This run uses the ASAP7 PDK with modified .lib files. The gates' delay, capacitance and power values were changed, so the results differ from those of the original ASAP7. The other PDK files (.lef, .gds, wire RC) are unchanged.

[src/rtl/reaction_sequencer.sv]
`default_nettype none
// ============================================================================
//  Module   : reaction_sequencer
//  Purpose  : Reaction-time game sequencer. A start press arms a random
//             pre-GO delay (MIN_DELAY_MS + 10-bit LFSR value, in ms). The GO
//             light then comes on and the elapsed time is counted in ms until
//             stop is pressed (DONE), stop comes too early (FOUL) or the GO
//             phase runs past TIMEOUT_MS (TIMEOUT). The lowest result is kept
//             as the best time until reset.
//  Ports    : clk          - system clock, rising-edge active
//             rst_n        - synchronous active-low reset
//             start_btn    - one-cycle start pulse (pre-synchronized)
//             stop_btn     - one-cycle stop pulse (pre-synchronized)
//             state        - IDLE=0 WAIT=1 GO=2 DONE=3 FOUL=4 TIMEOUT=5
//             go_led       - lit only in GO
//             err_led      - lit only in FOUL or TIMEOUT
//             result_valid - one-cycle pulse on DONE entry
//             disp_value   - binary value for the display, <= 9999
//             best_time    - best reaction time in ms, 0 = no record
//  Revision : 1.0 - initial release
// ============================================================================
module reaction_sequencer #(
  parameter int CLKS_PER_MS  = 50000,
  parameter int MIN_DELAY_MS = 1000,
  parameter int TIMEOUT_MS   = 9999   // must not exceed 9999
) (
  input  logic        clk,
  input  logic        rst_n,
  input  logic        start_btn,
  input  logic        stop_btn,
  output logic [2:0]  state,
  output logic        go_led,
  output logic        err_led,
  output logic        result_valid,
  output logic [13:0] disp_value,
  output logic [13:0] best_time
);

  typedef enum logic [2:0] {
    S_IDLE    = 3'd0,
    S_WAIT    = 3'd1,
    S_GO      = 3'd2,
    S_DONE    = 3'd3,
    S_FOUL    = 3'd4,
    S_TIMEOUT = 3'd5
  } state_t;

  localparam int PRE_W = $clog2(CLKS_PER_MS + 1);
  localparam int DLY_W = $clog2(MIN_DELAY_MS + 1024);

  localparam logic [PRE_W-1:0] PRE_LAST    = PRE_W'(CLKS_PER_MS - 1);
  localparam logic [DLY_W-1:0] DLY_MIN     = DLY_W'(MIN_DELAY_MS);
  localparam logic [13:0]      TIMEOUT_VAL = 14'(TIMEOUT_MS);
  localparam logic [13:0]      DISP_MAX    = 14'd9999;

  state_t             state_q, state_d;
  logic [9:0]         lfsr_q, lfsr_d;
  logic [PRE_W-1:0]   pre_q, pre_d;
  logic [DLY_W-1:0]   delay_q, delay_d;
  logic [13:0]        elapsed_q, elapsed_d;
  logic [13:0]        result_q, result_d;
  logic [13:0]        best_q, best_d;
  logic [13:0]        disp_q, disp_d;
  logic               go_q, go_d;
  logic               err_q, err_d;
  logic               rv_q, rv_d;
  logic               tick;

  always_ff @(posedge clk) begin
    if (!rst_n) begin
      state_q   <= S_IDLE;
      lfsr_q    <= 10'h3FF;
      pre_q     <= '0;
      delay_q   <= '0;
      elapsed_q <= '0;
      result_q  <= '0;
      best_q    <= '0;
      disp_q    <= '0;
      go_q      <= 1'b0;
      err_q     <= 1'b0;
      rv_q      <= 1'b0;
    end else begin
      state_q   <= state_d;
      lfsr_q    <= lfsr_d;
      pre_q     <= pre_d;
      delay_q   <= delay_d;
      elapsed_q <= elapsed_d;
      result_q  <= result_d;
      best_q    <= best_d;
      disp_q    <= disp_d;
      go_q      <= go_d;
      err_q     <= err_d;
      rv_q      <= rv_d;
    end
  end

  always_comb begin
    // Fibonacci LFSR for x^10 + x^7 + 1, runs in every state.
    lfsr_d    = {lfsr_q[8:0], lfsr_q[9] ^ lfsr_q[6]};
    tick      = (pre_q == PRE_LAST);

    state_d   = state_q;
    delay_d   = delay_q;
    elapsed_d = elapsed_q;
    result_d  = result_q;
    best_d    = best_q;
    rv_d      = 1'b0;

    case (state_q)
      S_IDLE: begin
        if (start_btn) begin
          state_d = S_WAIT;
          delay_d = DLY_MIN + DLY_W'(lfsr_q);
        end
      end
      S_WAIT: begin
        // A stop press is a false start even if a tick lands on the same cycle.
        if (stop_btn) begin
          state_d = S_FOUL;
        end else if (tick) begin
          if (delay_q == '0) begin
            state_d   = S_GO;
            elapsed_d = '0;
          end else begin
            delay_d = delay_q - 1'b1;
          end
        end
      end
      S_GO: begin
        // Stop freezes the count as it stood; a coinciding tick is dropped.
        if (stop_btn) begin
          state_d  = S_DONE;
          result_d = elapsed_q;
          rv_d     = 1'b1;
          if ((best_q == '0) || (elapsed_q < best_q)) begin
            best_d = elapsed_q;
          end
        end else if (tick) begin
          elapsed_d = elapsed_q + 14'd1;
          if ((elapsed_q + 14'd1) == TIMEOUT_VAL) begin
            state_d = S_TIMEOUT;
          end
        end
      end
      S_DONE, S_FOUL, S_TIMEOUT: begin
        if (start_btn) begin
          state_d = S_WAIT;
          delay_d = DLY_MIN + DLY_W'(lfsr_q);
        end
      end
      default: begin
        state_d = S_IDLE;
      end
    endcase

    // Restarting the prescaler on every transition makes each phase start
    // with a full millisecond before its first tick.
    if ((state_d != state_q) || tick) begin
      pre_d = '0;
    end else begin
      pre_d = pre_q + 1'b1;
    end

    // Outputs are decoded from the next state and registered, so they line
    // up with the state register and never see the buttons combinationally.
    go_d  = (state_d == S_GO);
    err_d = (state_d == S_FOUL) || (state_d == S_TIMEOUT);
    case (state_d)
      S_IDLE:    disp_d = best_d;
      S_GO:      disp_d = elapsed_d;
      S_DONE:    disp_d = result_d;
      S_TIMEOUT: disp_d = DISP_MAX;
      default:   disp_d = '0;
    endcase
  end

  assign state        = state_q;
  assign go_led       = go_q;
  assign err_led      = err_q;
  assign result_valid = rv_q;
  assign disp_value   = disp_q;
  assign best_time    = best_q;

endmodule
`default_nettype wire

[config.mk]
export PLATFORM = asap7
export DESIGN_NAME = reaction_sequencer
export DESIGN_NICKNAME = d
export VERILOG_FILES = /design/src/rtl/reaction_sequencer.sv
export SDC_FILE = /design/constraint.sdc
export NUM_CORES = 1
export LEC_CHECK = 0
export BUFFER_PORTS_ARGS = -buffer_cell BUFx2_ASAP7_75t_R
export CELL_PAD_IN_SITES_DETAIL_PLACEMENT = 0
export CELL_PAD_IN_SITES_GLOBAL_PLACEMENT = 1
export CORE_AREA = 1 1 15.4 14.2
export CORNER = WC
export DETAILED_ROUTE_END_ITERATION = 10
export DIE_AREA = 0 0 16.4 15.2
export GPL_TIMING_DRIVEN = 0
export PLACE_DENSITY_LB_ADDON = 0.1
export SYNTH_ARGS = -nofsm -noshare
export SYNTH_HDL_FRONTEND = slang
export SYNTH_SLANG_ARGS = --single-unit
export WC_NLDM_LIB_FILES = /design/modified/asap7sc7p5t_AO_RVT_SS_nldm_211120.lib /design/modified/asap7sc7p5t_INVBUF_RVT_SS_nldm_220122.lib /design/modified/asap7sc7p5t_OA_RVT_SS_nldm_211120.lib /design/modified/asap7sc7p5t_SIMPLE_RVT_SS_nldm_211120.lib /design/modified/asap7sc7p5t_SEQ_RVT_SS_nldm_220123.lib
[constraint.sdc]
# times in ps, capacitances in fF
create_clock -name clk -period 840 [get_ports clk]
set_input_delay 42 -clock clk [delete_from_list [all_inputs] [get_ports clk]]
set_output_delay 42 -clock clk [all_outputs]
set_load 1 [all_outputs]
[asap7_excerpts/config.mk]
# Excerpt of asap7/config.mk
# The design's config.mk overrides what is set with ?=.
export DONT_USE_CELLS          = *x1p*_ASAP7* *xp*_ASAP7*
export DONT_USE_CELLS          += SDF* ICG*
export PLACE_DENSITY ?= 0.60
export MIN_ROUTING_LAYER       ?= M2
export MIN_CLK_ROUTING_LAYER   ?= M4
export MAX_ROUTING_LAYER       ?= M7
[asap7_excerpts/tech.lef]
# Excerpt of asap7/lef/asap7_tech_1x_201209.lef
LAYER M2
  TYPE ROUTING ;
  DIRECTION HORIZONTAL ;
  WIDTH 0.018 ;
  PITCH 0.045 0.036 ;
END M2
LAYER M3
  TYPE ROUTING ;
  DIRECTION VERTICAL ;
  PITCH 0.036 ;
  WIDTH 0.018 ;
END M3
LAYER M4
  TYPE ROUTING ;
  DIRECTION HORIZONTAL ;
  PITCH 0.048 ;
  WIDTH 0.024 ;
END M4
LAYER M5
  TYPE ROUTING ;
  DIRECTION VERTICAL ;
  PITCH 0.048 ;
  WIDTH 0.024 ;
END M5
LAYER M6
  TYPE ROUTING ;
  DIRECTION HORIZONTAL ;
  PITCH 0.064 ;
  WIDTH 0.032 ;
END M6
LAYER M7
  TYPE ROUTING ;
  DIRECTION VERTICAL ;
  PITCH 0.064 ;
  WIDTH 0.032 ;
  TYPE ROUTING ;
  DIRECTION VERTICAL ;
END M7
# Excerpt of asap7/lef/asap7sc7p5t_28_R_1x_220121a.lef
SITE asap7sc7p5t
  CLASS CORE ;
  SIZE 0.054 BY 0.270 ;
END asap7sc7p5t
[asap7_excerpts/setRC.tcl]
# Excerpt of asap7/setRC.tcl
# Resistance in kohm and capacitance in fF, per um of wire. Final timing uses extracted values instead.
set_layer_rc -layer M2 -resistance 4.62311E-02 -capacitance 1.84542E-01
set_layer_rc -layer M3 -resistance 3.63251E-02 -capacitance 1.53955E-01
set_layer_rc -layer M4 -resistance 2.03083E-02 -capacitance 1.89434E-01
set_layer_rc -layer M5 -resistance 1.93005E-02 -capacitance 1.71593E-01
set_layer_rc -layer M6 -resistance 1.18619E-02 -capacitance 1.76146E-01
set_layer_rc -layer M7 -resistance 1.25311E-02 -capacitance 1.47030E-01
set_wire_rc -signal -resistance 3.23151E-02 -capacitance 1.73323E-01
set_wire_rc -clock -resistance 5.13971E-02 -capacitance 1.44549E-01
[asap7_excerpts/modified/cells.lib]
/* modified .lib (not the original values) */
/* An excerpt, not the whole library; the values are the modified ones that the flow read. Cells:
   for some kinds of gate, the type with the most total area after synthesis (run 1). Some cells of
   the worst setup path after synthesis (run 1) are included. Some of that path's arcs have their
   delay table, with only the index points near the path's slews and loads. Of an arc's conditions,
   only those that set its delay on the path are kept. Further tables are examples, with their first
   few index points only. All files have the units and conditions of the first. Everything else is
   left out. */
/* /design/modified/asap7sc7p5t_AO_RVT_SS_nldm_211120.lib (modified) */
library (asap7sc7p5t_AO_RVT_SS_nldm_211120) {
  delay_model : table_lookup;
  capacitive_load_unit (1,ff);
  leakage_power_unit : "1pW";
  time_unit : "1ps";
  voltage_unit : "1V";
  nom_voltage : 0.63;
  lu_table_template (delay_template_7x7_x1) {
    variable_1 : input_net_transition;
    variable_2 : total_output_net_capacitance;
  }
  power_lut_template (power_template_7x7_x1) {
    variable_1 : input_transition_time;
    variable_2 : total_output_net_capacitance;
  }
  cell (AO21x1_ASAP7_75t_R) {
    area : 0.08748;
    leakage_power () {
      value : 1802.99;
    }
    pin (Y) {
      direction : output;
      function : "(A1 * A2) + (B)";
      timing () {
        related_pin : "A1";
        timing_sense : positive_unate;
        timing_type : combinational;
        cell_rise (delay_template_7x7_x1) {
          index_1 ("5, 10");
          index_2 ("0.72, 1.44");
          values ( \
            "43.4188, 52.658", \
            "45.6407, 54.8854" \
          );
        }
      }
      internal_power () {
        related_pin : "B";
        when : "(!A1 * !A2)";
        rise_power (power_template_7x7_x1) {
          index_1 ("5, 10, 20");
          index_2 ("0.72, 1.44");
          values ( \
            "0.109815, 0.113417", \
            "0.106634, 0.110376", \
            "0.100785, 0.104096" \
          );
        }
      }
    }
    pin (A1) {
      direction : input;
      capacitance : 0.483636;
      rise_capacitance : 0.483636;
      fall_capacitance : 0.476636;
    }
    pin (A2) {
      direction : input;
      capacitance : 0.496557;
      rise_capacitance : 0.496333;
      fall_capacitance : 0.496557;
    }
    pin (B) {
      direction : input;
      capacitance : 0.497393;
      rise_capacitance : 0.493821;
      fall_capacitance : 0.497393;
    }
  }
}
/* /design/modified/asap7sc7p5t_INVBUF_RVT_SS_nldm_220122.lib (modified) */
library (asap7sc7p5t_INVBUF_RVT_SS_nldm_211120) {
  lu_table_template (delay_template_7x7_x1) {
    variable_1 : input_net_transition;
    variable_2 : total_output_net_capacitance;
  }
  cell (BUFx2_ASAP7_75t_R) {
    area : 0.0729;
    leakage_power () {
      value : 2960.86;
    }
    pin (Y) {
      direction : output;
      function : "A";
    }
    pin (A) {
      direction : input;
      capacitance : 0.61793;
      rise_capacitance : 0.61793;
      fall_capacitance : 0.617777;
    }
  }
  cell (BUFx6f_ASAP7_75t_R) {
    area : 0.1458;
    pin (Y) {
      direction : output;
      function : "A";
      timing () {
        related_pin : "A";
        timing_sense : positive_unate;
        timing_type : combinational;
        cell_fall (delay_template_7x7_x1) {
          index_1 ("20, 40, 80, 160");
          index_2 ("2.88, 5.76, 11.52");
          values ( \
            "38.3149, 42.816, 50.3247", \
            "47.4661, 51.9979, 59.4672", \
            "60.9415, 65.8141, 73.7291", \
            "78.7179, 84.1015, 92.5667" \
          );
        }
      }
    }
    pin (A) {
      direction : input;
      capacitance : 1.36547;
      rise_capacitance : 1.36547;
      fall_capacitance : 1.36398;
    }
  }
  cell (INVx1_ASAP7_75t_R) {
    area : 0.04374;
    leakage_power () {
      value : 1287.03;
    }
    pin (Y) {
      direction : output;
      function : "!A";
      timing () {
        related_pin : "A";
        timing_sense : negative_unate;
        timing_type : combinational;
        cell_rise (delay_template_7x7_x1) {
          index_1 ("5, 10, 20");
          index_2 ("0.72, 1.44, 2.88");
          values ( \
            "12.8175, 18.8641, 30.8035", \
            "15.1001, 21.1884, 33.1415", \
            "19.6209, 25.8372, 37.8171" \
          );
        }
      }
    }
    pin (A) {
      direction : input;
      capacitance : 0.61928;
      rise_capacitance : 0.61928;
      fall_capacitance : 0.61858;
    }
  }
}
/* /design/modified/asap7sc7p5t_OA_RVT_SS_nldm_211120.lib (modified) */
library (asap7sc7p5t_OA_RVT_SS_nldm_211120) {
  lu_table_template (delay_template_7x7_x1) {
    variable_1 : input_net_transition;
    variable_2 : total_output_net_capacitance;
  }
  cell (OA211x2_ASAP7_75t_R) {
    area : 0.11664;
    leakage_power () {
      value : 4377.2;
    }
    pin (Y) {
      direction : output;
      function : "(A1 * B * C) + (A2 * B * C)";
      timing () {
        related_pin : "A1";
        timing_sense : positive_unate;
        timing_type : combinational;
        cell_rise (delay_template_7x7_x1) {
          index_1 ("5, 10, 20");
          index_2 ("1.44, 2.88, 5.76");
          values ( \
            "45.0223, 52.7865, 65.7831", \
            "46.6735, 54.4186, 67.4309", \
            "50.1974, 57.9651, 70.9547" \
          );
        }
      }
    }
    pin (A1) {
      direction : input;
      capacitance : 0.434417;
      rise_capacitance : 0.432052;
      fall_capacitance : 0.434417;
    }
    pin (A2) {
      direction : input;
      capacitance : 0.462147;
      rise_capacitance : 0.462147;
      fall_capacitance : 0.461715;
    }
    pin (B) {
      direction : input;
      capacitance : 0.350344;
      rise_capacitance : 0.350344;
      fall_capacitance : 0.345538;
    }
    pin (C) {
      direction : input;
      capacitance : 0.36015;
      rise_capacitance : 0.36015;
      fall_capacitance : 0.353538;
    }
  }
}
/* /design/modified/asap7sc7p5t_SIMPLE_RVT_SS_nldm_211120.lib (modified) */
library (asap7sc7p5t_SIMPLE_RVT_SS_nldm_211120) {
  lu_table_template (delay_template_7x7_x1) {
    variable_1 : input_net_transition;
    variable_2 : total_output_net_capacitance;
  }
  power_lut_template (power_template_7x7_x1) {
    variable_1 : input_transition_time;
    variable_2 : total_output_net_capacitance;
  }
  cell (AND2x2_ASAP7_75t_R) {
    area : 0.08748;
    pin (Y) {
      direction : output;
      function : "(A * B)";
      timing () {
        related_pin : "B";
        timing_sense : positive_unate;
        timing_type : combinational;
        cell_rise (delay_template_7x7_x1) {
          index_1 ("20, 40, 80, 160");
          index_2 ("1.44, 2.88, 5.76");
          values ( \
            "46.6646, 54.711, 68.9325", \
            "55.5994, 63.613, 77.8032", \
            "68.6834, 76.9336, 91.396", \
            "86.6714, 95.255, 109.472" \
          );
        }
      }
    }
    pin (A) {
      direction : input;
      capacitance : 0.460921;
      rise_capacitance : 0.460921;
      fall_capacitance : 0.450269;
    }
    pin (B) {
      direction : input;
      capacitance : 0.5051;
      rise_capacitance : 0.504585;
      fall_capacitance : 0.5051;
    }
  }
  cell (AND3x1_ASAP7_75t_R) {
    area : 0.08748;
    leakage_power () {
      value : 3015.6;
    }
    pin (Y) {
      direction : output;
      function : "(A * B * C)";
    }
    pin (A) {
      direction : input;
      capacitance : 0.565128;
      rise_capacitance : 0.563457;
      fall_capacitance : 0.565128;
    }
    pin (B) {
      direction : input;
      capacitance : 0.526467;
      rise_capacitance : 0.526467;
      fall_capacitance : 0.517044;
    }
    pin (C) {
      direction : input;
      capacitance : 0.525653;
      rise_capacitance : 0.525653;
      fall_capacitance : 0.514409;
    }
  }
  cell (MAJx2_ASAP7_75t_R) {
    area : 0.13122;
    leakage_power () {
      value : 5085.33;
    }
    pin (Y) {
      direction : output;
      function : "(A * B) + (A * C) + (B * C)";
      timing () {
        related_pin : "A";
        timing_sense : positive_unate;
        timing_type : combinational;
        cell_rise (delay_template_7x7_x1) {
          index_1 ("5, 10");
          index_2 ("1.44, 2.88");
          values ( \
            "47.565, 56.3992", \
            "49.8531, 58.6628" \
          );
        }
      }
    }
    pin (A) {
      direction : input;
      capacitance : 0.639262;
      rise_capacitance : 0.638933;
      fall_capacitance : 0.639262;
    }
    pin (B) {
      direction : input;
      capacitance : 1.20316;
      rise_capacitance : 1.1935;
      fall_capacitance : 1.20316;
    }
    pin (C) {
      direction : input;
      capacitance : 1.01501;
      rise_capacitance : 1.01501;
      fall_capacitance : 1.01305;
    }
  }
  cell (NAND2x1_ASAP7_75t_R) {
    area : 0.08748;
    leakage_power () {
      value : 1244.28;
    }
    pin (Y) {
      direction : output;
      function : "(!A) + (!B)";
    }
    pin (A) {
      direction : input;
      capacitance : 1.22087;
      rise_capacitance : 1.22087;
      fall_capacitance : 1.17799;
    }
    pin (B) {
      direction : input;
      capacitance : 1.22027;
      rise_capacitance : 1.22014;
      fall_capacitance : 1.22027;
    }
  }
  cell (NAND3x1_ASAP7_75t_R) {
    area : 0.16038;
    pin (Y) {
      direction : output;
      function : "(!A) + (!B) + (!C)";
      timing () {
        related_pin : "A";
        timing_sense : negative_unate;
        timing_type : combinational;
        cell_rise (delay_template_7x7_x1) {
          index_1 ("40, 80");
          index_2 ("1.44, 2.88, 5.76");
          values ( \
            "32.63, 42.7391, 62.6774", \
            "43.6395, 57.068, 77.7461" \
          );
        }
      }
    }
    pin (A) {
      direction : input;
      capacitance : 1.591;
      rise_capacitance : 1.58954;
      fall_capacitance : 1.591;
    }
    pin (B) {
      direction : input;
      capacitance : 1.54587;
      rise_capacitance : 1.54587;
      fall_capacitance : 1.48798;
    }
    pin (C) {
      direction : input;
      capacitance : 1.47745;
      rise_capacitance : 1.47745;
      fall_capacitance : 1.40823;
    }
  }
  cell (NOR2x1_ASAP7_75t_R) {
    area : 0.08748;
    leakage_power () {
      value : 2772.69;
    }
    pin (Y) {
      direction : output;
      function : "(!A * !B)";
      timing () {
        related_pin : "B";
        timing_sense : negative_unate;
        timing_type : combinational;
        cell_rise (delay_template_7x7_x1) {
          index_1 ("20, 40");
          index_2 ("0.72, 1.44");
          values ( \
            "26.5872, 34.2078", \
            "32.9941, 43.2477" \
          );
        }
      }
      internal_power () {
        related_pin : "B";
        rise_power (power_template_7x7_x1) {
          index_1 ("5, 10, 20");
          index_2 ("0.72, 1.44, 2.88");
          values ( \
            "0.252479, 0.256153, 0.258171", \
            "0.245709, 0.250117, 0.253804", \
            "0.240248, 0.243834, 0.249339" \
          );
        }
      }
    }
    pin (A) {
      direction : input;
      capacitance : 1.01542;
      rise_capacitance : 0.986139;
      fall_capacitance : 1.01542;
    }
    pin (B) {
      direction : input;
      capacitance : 1.03211;
      rise_capacitance : 1.03211;
      fall_capacitance : 1.03025;
    }
  }
  cell (OR3x1_ASAP7_75t_R) {
    area : 0.08748;
    leakage_power () {
      value : 1658.4;
    }
    pin (Y) {
      direction : output;
      function : "(A) + (B) + (C)";
    }
    pin (A) {
      direction : input;
      capacitance : 0.527212;
      rise_capacitance : 0.527212;
      fall_capacitance : 0.526501;
    }
    pin (B) {
      direction : input;
      capacitance : 0.490467;
      rise_capacitance : 0.484137;
      fall_capacitance : 0.490467;
    }
    pin (C) {
      direction : input;
      capacitance : 0.490967;
      rise_capacitance : 0.48239;
      fall_capacitance : 0.490967;
    }
  }
  cell (OR5x1_ASAP7_75t_R) {
    area : 0.11664;
    pin (Y) {
      direction : output;
      function : "(A) + (B) + (C) + (D) + (E)";
      timing () {
        related_pin : "C";
        timing_sense : positive_unate;
        timing_type : combinational;
        cell_fall (delay_template_7x7_x1) {
          index_1 ("20, 40");
          index_2 ("0.72, 1.44, 2.88");
          values ( \
            "71.5317, 78.7384, 90.1332", \
            "74.9836, 82.2119, 93.6151" \
          );
        }
      }
    }
    pin (A) {
      direction : input;
      capacitance : 0.463736;
      rise_capacitance : 0.463736;
      fall_capacitance : 0.461737;
    }
    pin (B) {
      direction : input;
      capacitance : 0.417349;
      rise_capacitance : 0.411363;
      fall_capacitance : 0.417349;
    }
    pin (C) {
      direction : input;
      capacitance : 0.415866;
      rise_capacitance : 0.408073;
      fall_capacitance : 0.415866;
    }
    pin (D) {
      direction : input;
      capacitance : 0.417095;
      rise_capacitance : 0.407916;
      fall_capacitance : 0.417095;
    }
    pin (E) {
      direction : input;
      capacitance : 0.452803;
      rise_capacitance : 0.442674;
      fall_capacitance : 0.452803;
    }
  }
  cell (XNOR2x2_ASAP7_75t_R) {
    area : 0.16038;
    leakage_power () {
      value : 6428.72;
    }
    pin (Y) {
      direction : output;
      function : "(A * B) + (!A * !B)";
      timing () {
        related_pin : "B";
        timing_sense : negative_unate;
        timing_type : combinational;
        when : "!A";
        cell_fall (delay_template_7x7_x1) {
          index_1 ("20, 40, 80, 160");
          index_2 ("1.44, 2.88, 5.76, 11.52");
          values ( \
            "73.2965, 80.6298, 92.4777, 112.782", \
            "80.3887, 87.7341, 99.5707, 119.86", \
            "90.5118, 97.8148, 109.649, 129.956", \
            "105.825, 113.132, 124.923, 145.109" \
          );
        }
      }
    }
    pin (A) {
      direction : input;
      capacitance : 0.80295;
      rise_capacitance : 0.802226;
      fall_capacitance : 0.80295;
    }
    pin (B) {
      direction : input;
      capacitance : 0.764324;
      rise_capacitance : 0.764324;
      fall_capacitance : 0.688547;
    }
  }
}
/* /design/modified/asap7sc7p5t_SEQ_RVT_SS_nldm_220123.lib (modified) */
library (asap7sc7p5t_SEQ_RVT_SS_nldm_220123) {
  lu_table_template (delay_template_7x7) {
    variable_1 : input_net_transition;
    variable_2 : total_output_net_capacitance;
  }
  power_lut_template (passive_power_template_7x1) {
    variable_1 : input_transition_time;
  }
  cell (DFFHQNx1_ASAP7_75t_R) {
    area : 0.2916;
    leakage_power () {
      value : 7366.88;
    }
    pin (QN) {
      direction : output;
      function : "IQN";
      timing () {
        related_pin : "CLK";
        timing_sense : non_unate;
        timing_type : rising_edge;
        cell_fall (delay_template_7x7) {
          index_1 ("5, 10");
          index_2 ("0.72, 1.44");
          values ( \
            "84.8003, 95.0193", \
            "87.0301, 97.2439" \
          );
        }
      }
    }
    pin (CLK) {
      direction : input;
      capacitance : 0.460037;
      rise_capacitance : 0.459964;
      fall_capacitance : 0.460037;
      internal_power () {
        when : "(!D * !QN)";
        fall_power (passive_power_template_7x1) {
          index_1 ("5, 10, 20");
          values ( \
            "0.509971, 0.507595, 0.502965" \
          );
        }
      }
    }
    pin (D) {
      direction : input;
      capacitance : 0.540468;
      rise_capacitance : 0.540468;
      fall_capacitance : 0.534217;
    }
    ff (IQN,IQNN) {
      clocked_on : "CLK";
      next_state : "!D";
    }
  }
}
(results with the modified .lib)
-- Word level (Yosys, flattened, before mapping)
Index checks and enable logic that the tools add are counted.
- add/sub/neg operators: 4
- $lt $le $gt $ge: 1
- eq/ne operators: 16
- multiplexer cells: 26
- bitwise logic cells: 2
- reductions and logical operators: 12
- operator list (kind ; number):
    $mux 14 ; 10
    $pmux 14 s4 ; 1
    $mux 11 ; 4
    $pmux 14 s2 ; 1
    $pmux 11 s2 ; 1
    $mux 3 ; 7
    $add 16x1->16 const B ; 1
    $eq 16x16->1 const B ; 1
    $add 14x1->14 const B ; 1
    $eq 14x14->1 const B ; 1
    $logic_not 14->1 ; 1
    $lt 14x14->1 ; 1
    $eq 3x2->1 const B ; 4
    $eq 3x3->1 const B ; 4
    $add 10x10->11 const A ; 1
    $logic_not 11->1 ; 1
    $sub 11x1->11 const B ; 1
    $pmux 3 s3 ; 1
    $logic_not 3->1 ; 2
    $ne 2x2->1 const B ; 3
    $reduce_and 5->1 ; 1
    $reduce_or 4->1 ; 1
    $eq 3x1->1 const B ; 1
    $logic_or 1x1->1 ; 3
    other kinds (8) ; 8
- register bits: 99
- logic and storage cells: 72

-- Logic depth before layout (Yosys ltp)
Gate-level depths: netlist (run 1).
- depth in word-level cells: 9
- gate-level depth with buffers: 12

-- Worst setup path after synthesis (run 1)
OpenSTA, ideal clock, no wires.
- path type: register -> register
- start: reg elapsed_q[2]
- end: reg pre_q[10]
- setup time: 36.8 ps
- arrival time: 843.3 ps
- slack: -40.0 ps
- cell stages (with the launch flop): 12
- clock period less this slack: 880.0 ps
- path through: DFFHQNx1 > BUFx6f > OR5x1 > BUFx6f > OR4x1 > NOR2x1 > XNOR2x2 > NAND3x1 > AND2x2 > AND4x1 > BUFx2 > AND4x2
- cells in the longest elaborated chain, start to end: 9
- RTL lines (item ; line ; source):
    start: declaration ; 60 ; logic [13:0] elapsed_q, elapsed_d;
    start signal: assignment ; 87 ; elapsed_q <= elapsed_d;
    $add 14x1->14 ; 140 ; if ((elapsed_q + 14'd1) == TIMEOUT_VAL) begin
    $eq 14x14->1 ; 140 ;
    $mux 3 ; 140 ;
    $mux 3 ; 138 ; end else if (tick) begin
    $mux 3 ; 131 ; if (stop_btn) begin
    $pmux 3 s3 ; 109 ; case (state_q)
    $ne 3x3->1 ; 158 ; if ((state_d != state_q) || tick) begin
    $logic_or 1x1->1 ; 158 ;
    $reduce_or 2->1 (no line) ; - ;
    end signal: assignment ; 85 ; pre_q <= pre_d;
    end: declaration ; 58 ; logic [PRE_W-1:0] pre_q, pre_d;
No other way between the ends.
A chain may end at the register's enable or synchronous reset.

-- Worst setup path after layout (run 1)
- start: reg elapsed_q[2]
- end: reg disp_q[13] (netlist: disp_value[13])
- cells in the longest elaborated chain, start to end: 8
- elaborated cells on any way between the ends: 19
- those cells by class: 1 x add/sub; 1 x order compare; 4 x eq/ne; 11 x mux; 2 x reduce/logical
- RTL lines (item ; line ; source):
    $add 14x1->14 ; 139, 140 ;
    $eq 14x14->1 ; 140 ;
    $mux 3 ; 140 ;
    $mux 3 ; 138 ;
    $mux 3 ; 131 ;
    $pmux 3 s3 ; 109 ;
    $eq 3x3->1, or another cell as far along ; 168 ; case (state_d)
    $pmux 14 s4 (*) ; 168 ;
    end signal: assignment ; 90 ; disp_q <= disp_d;
    end: declaration ; 63 ; logic [13:0] disp_q, disp_d;
Mark *: on every way between the ends. The rest lies on a longest branch, timed or not.

-- Cells and area after synthesis (run 1), for the excerpt's cell types
- cells by type (cell ; number ; area of all instances (um^2)):
    DFFHQNx1 ; 98 ; 28.577
    AO21x1 ; 49 ; 4.287
    NOR2x1 ; 46 ; 4.024
    OA211x2 ; 33 ; 3.849
    AND3x1 ; 41 ; 3.587
    BUFx2 ; 43 ; 3.135
    INVx1 ; 69 ; 3.018
    NAND2x1 ; 31 ; 2.712
    AND2x2 ; 28 ; 2.449
    XNOR2x2 ; 12 ; 1.925
    OR3x1 ; 21 ; 1.837
    NAND3x1 ; 5 ; 0.802
    BUFx6f ; 4 ; 0.583
    OR5x1 ; 5 ; 0.583
    MAJx2 ; 1 ; 0.131
    other types (27) ; 156 ; 18.939
    total ; 642 ; 80.438

-- Slew, load and delay along the worst setup path after synthesis (run 1)
OpenSTA, ideal clock, no wires.
- path type: register -> register
- launch clock arrival: 0.0 ps
- arcs (cell ; timing arc ; transitions ; input transition (ps) ; fanout ; load capacitance (fF) ; arc delay (ps) ; arrival at the output (ps)):
    DFFHQNx1 ; CLK -> QN ; rise -> fall ; 0.0 ; 1 ; 1.36 ; 91.7 ; 91.7
    BUFx6f ; A -> Y ; fall -> fall ; 48.1 ; 10 ; 5.86 ; 54.9 ; 146.6
    OR5x1 ; C -> Y ; fall -> fall ; 24.3 ; 1 ; 1.36 ; 78.7 ; 225.4
    BUFx6f ; A -> Y ; fall -> fall ; 35.0 ; 8 ; 4.60 ; 47.9 ; 273.2
    OR4x1 ; C -> Y ; fall -> fall ; 20.8 ; 2 ; 1.72 ; 68.4 ; 341.7
    NOR2x1 ; B -> Y ; fall -> rise ; 34.7 ; 1 ; 0.76 ; 31.9 ; 373.6
    XNOR2x2 ; B -> Y ; rise -> fall ; 50.9 ; 5 ; 5.04 ; 99.4 ; 472.9
    NAND3x1 ; A -> Y ; fall -> rise ; 49.0 ; 3 ; 2.41 ; 42.4 ; 515.4
    AND2x2 ; B -> Y ; rise -> rise ; 57.3 ; 2 ; 1.48 ; 61.5 ; 576.8
    AND4x1 ; C -> Y ; rise -> rise ; 28.5 ; 7 ; 3.76 ; 101.0 ; 677.8
    BUFx2 ; A -> Y ; rise -> rise ; 91.3 ; 10 ; 5.25 ; 83.1 ; 760.9
    AND4x2 ; B -> Y ; rise -> rise ; 59.3 ; 1 ; 0.54 ; 82.4 ; 843.3
- arrival time: 843.3 ps
- data required time: 803.2 ps
- slack: -40.0 ps

(results with the modified .lib)
==> metrics.md, run 1 <==
| Metric | Value |
|---|---|
| Status | finished, violations left |
| Failing checks | negative setup slack |
| Clk slew on worst S/H paths | 65 ps |
| CP max FO | 6 |
| Slew Viols, Final | 0 |
| Root buffer cell | BUFx4 |
| Worst reg2reg path startpoint | elapsed_q[2] |
| Setup slack, reg-to-reg | -64 ps |
| First-pass GRT wire length | 2859 um |
| DRT iter0 DRCs | 206 |
| Finished Cell Area | 91.27 um2 |
| CP Capture Type | flip-flop |
| Die Area | 249.3 um2 |
| CTS tree | done |
| Final Cycle Share | 1.076 |
| Synth warn | 1 |
| Initial Util | 0.4321 |
| I/O Pins | 38 |
| Cell Pwr Density | 2682 mW/mm2 |
| DIE HEIGHT | 15.20 um |
| Worst Reg-to-Reg Cells | 12 |
| Post-Syn Area | 80.44 um2 |
| CP cell instances | BUFx6f -> OR5x1 -> BUFx6f -> OR3x2 -> XNOR2x1 -> AND5x2 -> NAND3x1 -> AO32x1 -> BUFx3 -> AO31x2 -> BUFx6f -> OAI22x1 |
| Most used cell, CP | BUFx6f |
| CTS max path bufs | 2 |
| Max-cap violation count | 0 |
| H-tree levels | 3 |
| Final hold vios | 0 |
| Most frequent cells in the layout | 98 x BUFx2, 96 x DFFHQNx1, 66 x INVx1 |
| Final nets | 723 |
| Setup crit start kind | flip-flop |
| Final-report setup violation count | 30 |
| # rows | 48 |
| #FFs+latches synth | 98 |
| GRT overflow | 0 |
| Synth cell types | 42 |
| Largest stage delay, worst path | 117 ps |
| RSZ-0062 raised after global routing | yes |
| Worst Setup EP | disp_value[13] |
| Die Span X | 16.40 um |
| CTS Buf Count | 9 |
| Top_reg_cell synth | DFFHQNx1 |
| Setup TNS | -1443 ps |
| DRT antenna net count | 0 |
| CP max-delay cell | DFFHQNx1 |
| Worst slew margin | 0.5320 |
| Final Wtd Congestion | 0.5811 |
| Area Overhead vs Synth | 13.47% |
| DR vias/cell | 7.462 |
| DP HPWL | 1373 um |
| DP Cell Count | 775 |
| Critical Path Start | elapsed_q[2] |
| Cell Area, Placed | 85.98 um2 |
| Fin cells | 820 |
| DRT Pass-1 Iters | 4 |
| Syn nets | 646 |
| Final core occ | 0.4903 |
| Final WL | 1869 um |
| Ys async rst share | 0 |
| Final worst setup slack | -64.16 ps |
| Mapped Cells | 642 |
| Core box area | 186.2 um2 |
| N_diodes | 0 |
| Drt wl/cell | 2.279 um |
| Worst-Margin Slew | 149.8 ps |
| Critical Path RT | 948 ps |
| Largest net degree at the start of global routing | 18 |
| Worst Path Arrival | 1013 ps |
| Commonest non-fill, non-tap cell in the layout | BUFx2 |
| Seq/Total Area, Yosys | 0.3553 |
| Post-layout min period | 904.2 ps |
| Worst-Skew Late Latency | 142 ps |
| Max Freq | 1106 MHz |
| Setup Skew | 11.38 ps |
| # DRC | 0 |
| Via Count | 6119 |
| All-Layer GR Usage | 0.09132 |
| Clock Sinks | 98 |
| PortBufs | 37 |
| Vias in the first global route | 5514 |
| Share of layout cells above drive strength 1 | 0.4047 |
| FF-to-FF End | disp_value[13] |
| VDD IR max | 1.174 mV |
| Min-delay worst type | input pin to flip-flop |
| Mapped Avg Cell Area | 0.1253 um2 |
| Setup CP Type | flip-flop to flip-flop |
| Pleak | 2345 nW |
layout make-up:
class | count | area (um2)
Buffer | 48 | 3.966
Fill cell | 1018 | 94.89
Inverter | 70 | 3.120
Clock buffer | 11 | 1.531
Sequential cell | 98 | 28.61
Tap cell | 96 | 2.799
Timing Repair Buffer | 66 | 5.190
Clock inverter | 5 | 0.7144
Multi-Input combinational cell | 426 | 45.34
worst min-delay path by stage:
stage                   start         to  slack (ps)  cells after the start
finish                  rst_n   pre_q[3]          15                      3
global route            rst_n   pre_q[3]          10                      3
CTS                     rst_n   pre_q[0]          18                      3
detailed placement  lfsr_q[1]  lfsr_q[2]          95                      1
global placement    lfsr_q[1]  lfsr_q[2]          94                      1
floorplan           start_btn   state[2]          84                      2
routing by layer:
metal	wire [um]	share of wire	vias up	global-route usage
M1	-	-	2394	-
M2	760	0.41	3380	0.2140
M3	949	0.51	313	0.1895
M4	121	0.065	32	0.01842
M5	37	0.020	0	0.01919
M6	0	0	0	0
M7	0	0	-	0
cells in the mapped netlist (5+ instances only):
cell type / number / area, um2
AND2x2: 28 / 2.449
AND3x1: 41 / 3.587
AND4x1: 18 / 1.837
AND4x2: 8 / 0.9331
AO21x1: 49 / 4.287
AO221x1: 5 / 0.7290
AO22x1: 5 / 0.6561
AOI21x1: 11 / 1.283
BUFx2: 43 / 3.135
DFFHQNx1: 98 / 28.58
INVx1: 69 / 3.018
NAND2x1: 31 / 2.712
NAND3x1: 5 / 0.8019
NOR2x1: 46 / 4.024
OA211x2: 33 / 3.849
OA21x2: 22 / 2.245
OA22x2: 5 / 0.7290
OAI21x1: 9 / 1.050
OAI22x1: 11 / 1.604
OR2x2: 16 / 1.400
OR3x1: 21 / 1.837
OR4x1: 13 / 1.327
OR5x1: 5 / 0.5832
XNOR2x2: 12 / 1.925
XOR2x2: 6 / 0.9623
stage by stage:
| stage | total power [mW] | hold slack [ps] | setup WS [ps] |
|---|---|---|---|
| floorplan | 0.1607 | 83.97 | -20.53 |
| global placement | 0.1649 | 93.64 | -106.4 |
| detailed placement | 0.1650 | 95.44 | -102.1 |
| CTS | 0.2453 | 18.15 | -60.67 |
| global route | 0.2502 | 9.838 | -77.18 |
| finish | 0.2448 | 14.90 | -64.16 |
worst max-delay path, delay by kind of cell (launching register included):
| family | cells | cell delay (ps) |
|---|---|---|
| XOR/XNOR | 1 | 48 |
| AND/OR/NAND/NOR | 4 | 276 |
| buffers and inverters | 4 | 217 |
| flip-flops | 1 | 117 |
| AO/OA/AOI/OAI | 3 | 210 |
sequential cells by signal (all words and copies together), names as in the netlist:
signal and count:
best_time 14, delay_q 11, disp_value 14, elapsed_q 14, go_led 1, lfsr_q 10, pre_q 16, result_q 14
result_valid 1, state 3
timing repair:
| item | CTS | global route |
|---|---|---|
| pin swaps | 17 | 9 |
| endpoints found under the setup margin | 41 | 42 |
| resized for setup | 18 | 5 |
| hold buffers | 2 | 0 |
| setup buffers | 19 | 7 |
| hold endpoints to repair | 1 | 0 |
| gates cloned | 1 | 0 |
report_power, final:
group | total [mW] | internal, mW | switching (mW)
logic | 0.0353 | 0.0184 | 0.0152
registers | 0.128 | 0.125 | 0.00196
clock network | 0.0817 | 0.0400 | 0.0416
kinds of logic after synthesis:
| group | after synthesis | share of synthesized area |
|---|---|---|
| AO/OA/AOI/OAI | 163 | 0.2313 |
| flip-flops | 98 | 0.3553 |
| buffers and inverters | 118 | 0.08555 |
| adder cells (fa/ha/maj) | 1 | 0.001631 |
| XOR/XNOR | 19 | 0.03806 |
| AND/OR/NAND/NOR | 243 | 0.2882 |
Power figures use the tool's default switching activity.
==> run 2: changes to the inputs <==
Settings changed: HOLD_SLACK_MARGIN from default to 15.0.
(results with the modified .lib)
==> metrics.md, run 2 (synthesized netlist as in run 1, its figures left out) <==
| Metric | Value |
|---|---|
| DRT Pass-1 Iters | 3 (-1) |
| Worst-Skew Late Latency | 142 ps (about the same) |
| Most used cell, CP | BUFx6f |
| Pleak | 2346 nW (about the same) |
| Min-delay worst type | input pin to flip-flop |
| Final Cycle Share | 1.070 (-0.006375) |
| # DRC | 0 (unchanged) |
| Share of layout cells above drive strength 1 | 0.4055 (+0.0008211) |
| Worst slew margin | 0.5295 (-0.002456) |
| Worst-Margin Slew | 150.6 ps (+0.7860 ps) |
| CP max-delay cell | DFFHQNx1 |
| First-pass GRT wire length | 2859 um (unchanged) |
| GRT overflow | 0 (unchanged) |
| Setup crit start kind | flip-flop |
| All-Layer GR Usage | 0.09132 (unchanged) |
| Drt wl/cell | 2.274 um (-0.23%) |
| Comb power frac | 0.145 (about the same) |
| Post-layout min period | 898.8 ps (-5.355 ps) |
| Place WS | -102.1 ps (unchanged) |
| RSZ-0062 raised after global routing | yes |
| Largest Register | pre_q |
| Flop pwr share | 0.522 (about the same) |
| Final WL | 1867 um (-0.11%) |
| DIE HEIGHT | 15.20 um (unchanged) |
| Cell Area, Placed | 85.98 um2 (unchanged) |
| Final worst setup slack | -58.80 ps (+5.355 ps) |
| Final Wtd Congestion | 0.5811 (unchanged) |
| Die Area | 249.3 um2 (unchanged) |
| Setup Skew | 11.41 ps (+0.02130 ps) |
| PortBufs | 37 (unchanged) |
| Max-cap violation count | 0 (unchanged) |
| Initial Util | 0.4321 (unchanged) |
| Worst Path Arrival | 1007 ps (-6 ps) |
| H-tree levels | 3 (unchanged) |
| Most frequent cells in the layout | 99 x BUFx2, 96 x DFFHQNx1, 66 x INVx1 |
| Failing checks | negative setup slack |
| Critical Path RT | 948 ps (about the same) |
| CTS max path bufs | 2 (unchanged) |
| DRT antenna net count | 0 (unchanged) |
| Slew Viols, Final | 0 (unchanged) |
| CP cell instances | BUFx6f -> OR5x1 -> BUFx6f -> OR3x2 -> XNOR2x1 -> AND5x2 -> NAND3x1 -> AO32x1 -> BUFx3 -> AO31x2 -> BUFx6f -> OAI22x1 |
| Die Span X | 16.40 um (unchanged) |
| Max Freq | 1113 MHz (+0.60%) |
| CTS Buf Count | 9 (unchanged) |
| Largest register FFs | 16 (unchanged) |
| Vias in the first global route | 5514 (unchanged) |
| Largest stage delay, worst path | 117 ps (about the same) |
| Finished Cell Area | 91.34 um2 (about the same) |
| Largest net degree at the start of global routing | 18 (unchanged) |
| Setup CP Type | flip-flop to flip-flop |
| Final-report setup violation count | 30 (unchanged) |
| Root buffer cell | BUFx4 |
| VDD IR max | 1.174 mV (about the same) |
| Final hold vios | 0 (unchanged) |
| Status | finished, violations left |
| WP buf/inv | 4 (unchanged) |
| Hold WS | 38.65 ps (+23.74 ps) |
| DP HPWL | 1373 um (unchanged) |
| CTS tree | done |
| DP Cell Count | 775 (unchanged) |
| Core box area | 186.2 um2 (unchanged) |
| Pint | 0.1837 mW (about the same) |
| Area Overhead vs Synth | 13.56% (about the same) |
| N_diodes | 0 (unchanged) |
| Net Sw Frac | 0.2397 (-0.0004224) |
| Clock Power Share | 0.333 (about the same) |
| Psw | 0.05866 mW (-0.21%) |
| Filler Cell Count | 1017 (-0.098%) |
| DRT iter0 DRCs | 228 (+11%) |
| Clock Sinks | 98 (unchanged) |
| Crit path max-delay family | simple AND/OR/NAND/NOR gates |
| DR vias/cell | 7.400 (-0.84%) |
| # rows | 48 (unchanged) |
| I/O Pins | 38 (unchanged) |
| Via Count | 6075 (-0.72%) |
| Clk slew on worst S/H paths | 63 ps (-2 ps) |
| CP max FO | 6 (unchanged) |
| Final nets | 724 (+0.14%) |
| CP Capture Type | flip-flop |
| Fin cells | 821 (+0.12%) |
| Cell Pwr Density | 2679 mW/mm2 (-0.11%) |
| Commonest non-fill, non-tap cell in the layout | BUFx2 |
==> run 2: tightest hold or removal path, delay by kind of cell <==
kind | cells | cell delay [ps]
AO/OA/AOI/OAI | 1 | 32
buffers and inverters | 3 | 103
AND/OR/NAND/NOR | 1 | 38
==> run 2: final cells by class <==
type,instances,area [um2],area share
Buffer,48,3.966,0.04342
Inverter,70,3.120,0.03416
Timing Repair Buffer,67,5.263,0.05762
Sequential cell,98,28.61,0.3132
Tap cell,96,2.799,0.03065
Multi-Input combinational cell,426,45.34,0.4964
Clock inverter,5,0.7144,0.007821
Clock buffer,11,1.531,0.01676
==> run 2: repair_timing <==
action / 4_1_cts / 5_1_grt
pin swaps: 17 / 9
resized for setup: 18 / 5
setup buffers: 19 / 7
hold buffers: 2 / 1
endpoints found under the hold margin: 1 / 1
gates cloned: 1 / 0
setup endpoints to repair: 41 / 42
==> run 2: through the flow <==
| step | TNS (ps) | utilization | power, mW |
|---|---|---|---|
| finish | -1376 | 0.4907 | 0.2447 |
| detailed placement | -2191 | 0.4619 | 0.1650 |
| global placement | -2239 | 0.4619 | 0.1649 |
| global route | -1861 | 0.4907 | 0.2503 |
| floorplan | -347.5 | - | 0.1607 |
| CTS | -1505 | 0.4868 | 0.2453 |
==> run 2: path summary, 6_finish.rpt <==
path,end,slack [ps],startpoint,cells after the start
worst max-delay path,disp_value[13],-59,elapsed_q[2],12
worst min-delay path,state[2],39,start_btn,5
worst max register to register,disp_value[13],-59,elapsed_q[2],12
worst min register to register,lfsr_q[1],94,lfsr_q[0],1
==> run 2: power by group through the flow <==
stage,clock network [mW],registers (mW),logic (mW)
floorplan,0,0.133,0.0279
global route,0.0858,0.128,0.0366
global placement,0,0.133,0.0318
detailed placement,0,0.133,0.0319
finish,0.0815,0.128,0.0354
CTS,0.0830,0.128,0.0346
==> run 2: metal layers <==
| metal | global-route usage | wire length, um | vias up |
|---|---|---|---|
| M7 | 0 | 0 | - |
| M6 | 0 | 0 | 0 |
| M5 | 0.01919 | 38 | 0 |
| M4 | 0.01842 | 116 | 34 |
| M3 | 0.1895 | 939 | 306 |
| M2 | 0.2140 | 774 | 3339 |
| M1 | - | - | 2396 |
==> run 3: changes to the inputs <==
Settings changed: CAP_MARGIN from default to 20, CORE_AREA 1 1 15.4 14.2 to 1 1 14.7 13.5, DIE_AREA 0 0 16.4 15.2 to 0 0 15.7 14.5.
Clock period 840 ps to 850 ps, I/O delays scaled along.
(results with the modified .lib)
==> metrics.md, run 3 (synthesized netlist as in run 1, its figures left out) <==
| Metric | Value |
|---|---|
| Status | finished, violations left |
| Failing checks | negative setup slack |
| # rows | 46 (-4.2%) |
| Critical Path RT | 962 ps (+14 ps) |
| GRT overflow | 0 (unchanged) |
| DP Cell Count | 771 (-0.52%) |
| Area Overhead vs Synth | 15.13% |
| First-pass GRT wire length | 2820 um (-1.4%) |
| All-Layer GR Usage | 0.09795 (+0.006632) |
| Pleak | 2400 nW (+2.3%) |
| Drt wl/cell | 2.229 um (-2.0%) |
| Max Freq | 1148 MHz (+3.2%) |
| H-tree levels | 3 (unchanged) |
| Clock Sinks | 98 (unchanged) |
| Min-delay worst type | input pin to flip-flop |
| Vias in the first global route | 5550 (+0.65%) |
| PortBufs | 37 (unchanged) |
| Critical Path Start | elapsed_q[0] |
| Worst-Margin Slew | 160.1 ps (+9.502 ps) |
| Setup slack, reg-to-reg | -21 ps (+38 ps) |
| Largest net degree at the start of global routing | 17 (-1) |
| CP cell instances | OR5x1 -> BUFx6f -> OA211x2 -> AO21x1 -> AND5x2 -> AO21x2 -> NAND3x1 -> AND4x2 -> BUFx6f -> AND4x2 |
| DRT Pass-1 Iters | 4 (+1) |
| CP Capture Type | flip-flop |
| Most frequent cells in the layout | 111 x BUFx2, 95 x DFFHQNx1, 67 x INVx1 |
| Root buffer cell | BUFx4 |
| DRT iter0 DRCs | 237 (+3.9%) |
| Worst Reg-to-Reg Cells | 10 (-2) |
| Die Span X | 15.70 um (-4.3%) |
| RSZ-0062 raised after global routing | yes |
| Clock Power Share | 0.366 (+0.033) |
| Initial Util | 0.4741 (+0.04195) |
| Slew Viols, Final | 0 (unchanged) |
| Final hold vios | 0 (unchanged) |
| Clk slew on worst S/H paths | 64 ps (about the same) |
| Critical path depth | 10 (-2) |
| Final nets | 738 (+1.9%) |
| Final worst setup slack | -20.78 ps (+38.02 ps) |
| Via Count | 6121 (+0.76%) |
| Largest Register | pre_q |
| Psw | 0.05620 mW (-4.2%) |
| Post-layout min period | 870.8 ps (-28.02 ps) |
| Worst Setup EP | pre_q[8] |
| Max-cap violation count | 0 (unchanged) |
| Final-report setup violation count | 18 (-40%) |
| Comb power frac | 0.140 (-0.005) |
| # DRC | 0 (unchanged) |
| Worst reg2reg path startpoint | elapsed_q[0] |
| Final Wtd Congestion | 0.5618 (-3.3%) |
| Net Sw Frac | 0.2199 (-0.01983) |
| Worst slew margin | 0.4998 (-0.02969) |
| CP max FO | 7 (+1) |
| Share of layout cells above drive strength 1 | 0.4154 (+0.009909) |
| M3 routed WL | 983 um (+4.7%) |
| Setup Skew | 13.15 ps (+1.744 ps) |
| Pint | 0.1970 mW (+7.2%) |
| FF-to-FF End | pre_q[8] |
| CP max-delay cell | DFFHQNx2 |
| Worst Path Arrival | 983 ps (-24 ps) |
| DRT antenna net count | 0 (unchanged) |
| Final Cycle Share | 1.024 (-0.04555) |
| M4 wire len | 122 um (+5.2%) |
| M2 wire length | 713 um (-7.9%) |
| Flop pwr share | 0.494 (-0.028) |
| DIE HEIGHT | 14.50 um (-4.6%) |
| N_diodes | 0 (unchanged) |
| CTS tree | done |
| Setup crit start kind | flip-flop |
| Worst-Skew Late Latency | 143 ps (about the same) |
| I/O Pins | 38 (unchanged) |
| WP buf/inv | 2 (-2) |
| DP HPWL | 1350 um (-1.7%) |
| Final WL | 1852 um (-0.80%) |
| Fin cells | 831 (+1.2%) |
| Cell Pwr Density | 2760 mW/mm2 (+3.0%) |
| Die Area | 227.7 um2 (-8.7%) |
| Core box area | 169.7 um2 (-8.9%) |
| DR vias/cell | 7.366 (-0.46%) |
| Total power draw | 0.2556 mW (+4.4%) |
| Largest stage delay, worst path | 130 ps (+13 ps) |
| CTS Buf Count | 9 (unchanged) |
| Largest register FFs | 16 (unchanged) |
| Setup CP Type | flip-flop to flip-flop |
| Commonest non-fill, non-tap cell in the layout | BUFx2 |
| VDD IR max | 1.127 mV (-4.0%) |
| CTS max path bufs | 2 (unchanged) |
| Crit path max-delay family | simple AND/OR/NAND/NOR gates |
-- run 3: cell types whose count changed in the layout (fill, tap and decap cells not counted), moves of 2 or more --
cell | previous run | this run
BUFx10 | 0 | 2
BUFx2 | 99 | 111
BUFx3 | 5 | 8
INVx4 | 2 | 0
NOR2x1 | 41 | 39
NOR2x2 | 5 | 7
-- run 3: how the worst min path moves through the flow --
stage | endpoint | from | slack [ps] | depth (start not counted)
after CTS | best_time[4] | rst_n | 22 | 3
final | best_time[4] | rst_n | 24 | 3
after floorplan | state[2] | start_btn | 84 | 2
after detailed placement | lfsr_q[1] | lfsr_q[0] | 97 | 1
after global placement | lfsr_q[2] | lfsr_q[1] | 95 | 1
after global routing | best_time[4] | rst_n | 19 | 3
-- run 3: worst reg2reg max path, stage by stage (launching register included) --
cell	delay, ps
DFFHQNx2	130
OR5x1	80
BUFx6f	50
OA211x2	60
AO21x1	85
AND5x2	85
AO21x2	89
NAND3x1	30
AND4x2	106
BUFx6f	57
AND4x2	70
-- run 3: routing by layer --
layer  global-route usage  vias up  part of all wire
M7                      0        -                 0
M5                0.01968        0             0.017
M6                      0        0                 0
M3                 0.2111      297              0.53
M4                0.02069       38             0.066
M2                 0.2194     3362              0.38
M1                      -     2424                 -
-- run 3: per-stage QoR --
step           hold WS, ps  TNS (ps)  worst slack [ps]    util  area, um2
2_1_floorplan        84.47    -154.2            -10.53       -      80.47
3_3_place_gp         94.54     -1579            -83.64  0.5059      85.85
3_5_place_dp         97.17     -1639            -84.11  0.5059      85.85
4_1_cts              21.65     -1015            -46.68  0.5367      91.07
5_1_grt              18.86    -662.2            -39.25  0.5458      92.61
6_report             24.29    -224.2            -20.78  0.5458      92.61
-- run 3: power by group through the flow --
stage / logic, mW / clock network [mW] / registers (mW)
2_1_floorplan: 0.0276 / 0 / 0.131
3_3_place_gp: 0.0311 / 0 / 0.132
3_5_place_dp: 0.0313 / 0 / 0.132
4_1_cts: 0.0340 / 0.0943 / 0.126
5_1_grt: 0.0371 / 0.0972 / 0.126
6_report: 0.0359 / 0.0935 / 0.126
-- run 3: cell type report --
cell class / instances / area [um2]
Fill cell: 954 / 77.07
Buffer: 46 / 3.820
Sequential cell: 98 / 28.62
Inverter: 70 / 3.106
Multi-Input combinational cell: 426 / 45.42
Clock buffer: 14 / 2.274
Tap cell: 92 / 2.683
Clock inverter: 2 / 0.1895
Timing Repair Buffer: 83 / 6.503
-- run 3: what timing repair did --
action | 4_1_cts | 5_1_grt
setup buffers | 23 | 19
endpoints found under the hold margin | 1 | 0
endpoints found under the setup margin | 35 | 41
cloned | 1 | 1
pin swaps | 17 | 14
resized for setup | 17 | 9
hold buffers | 2 | 0
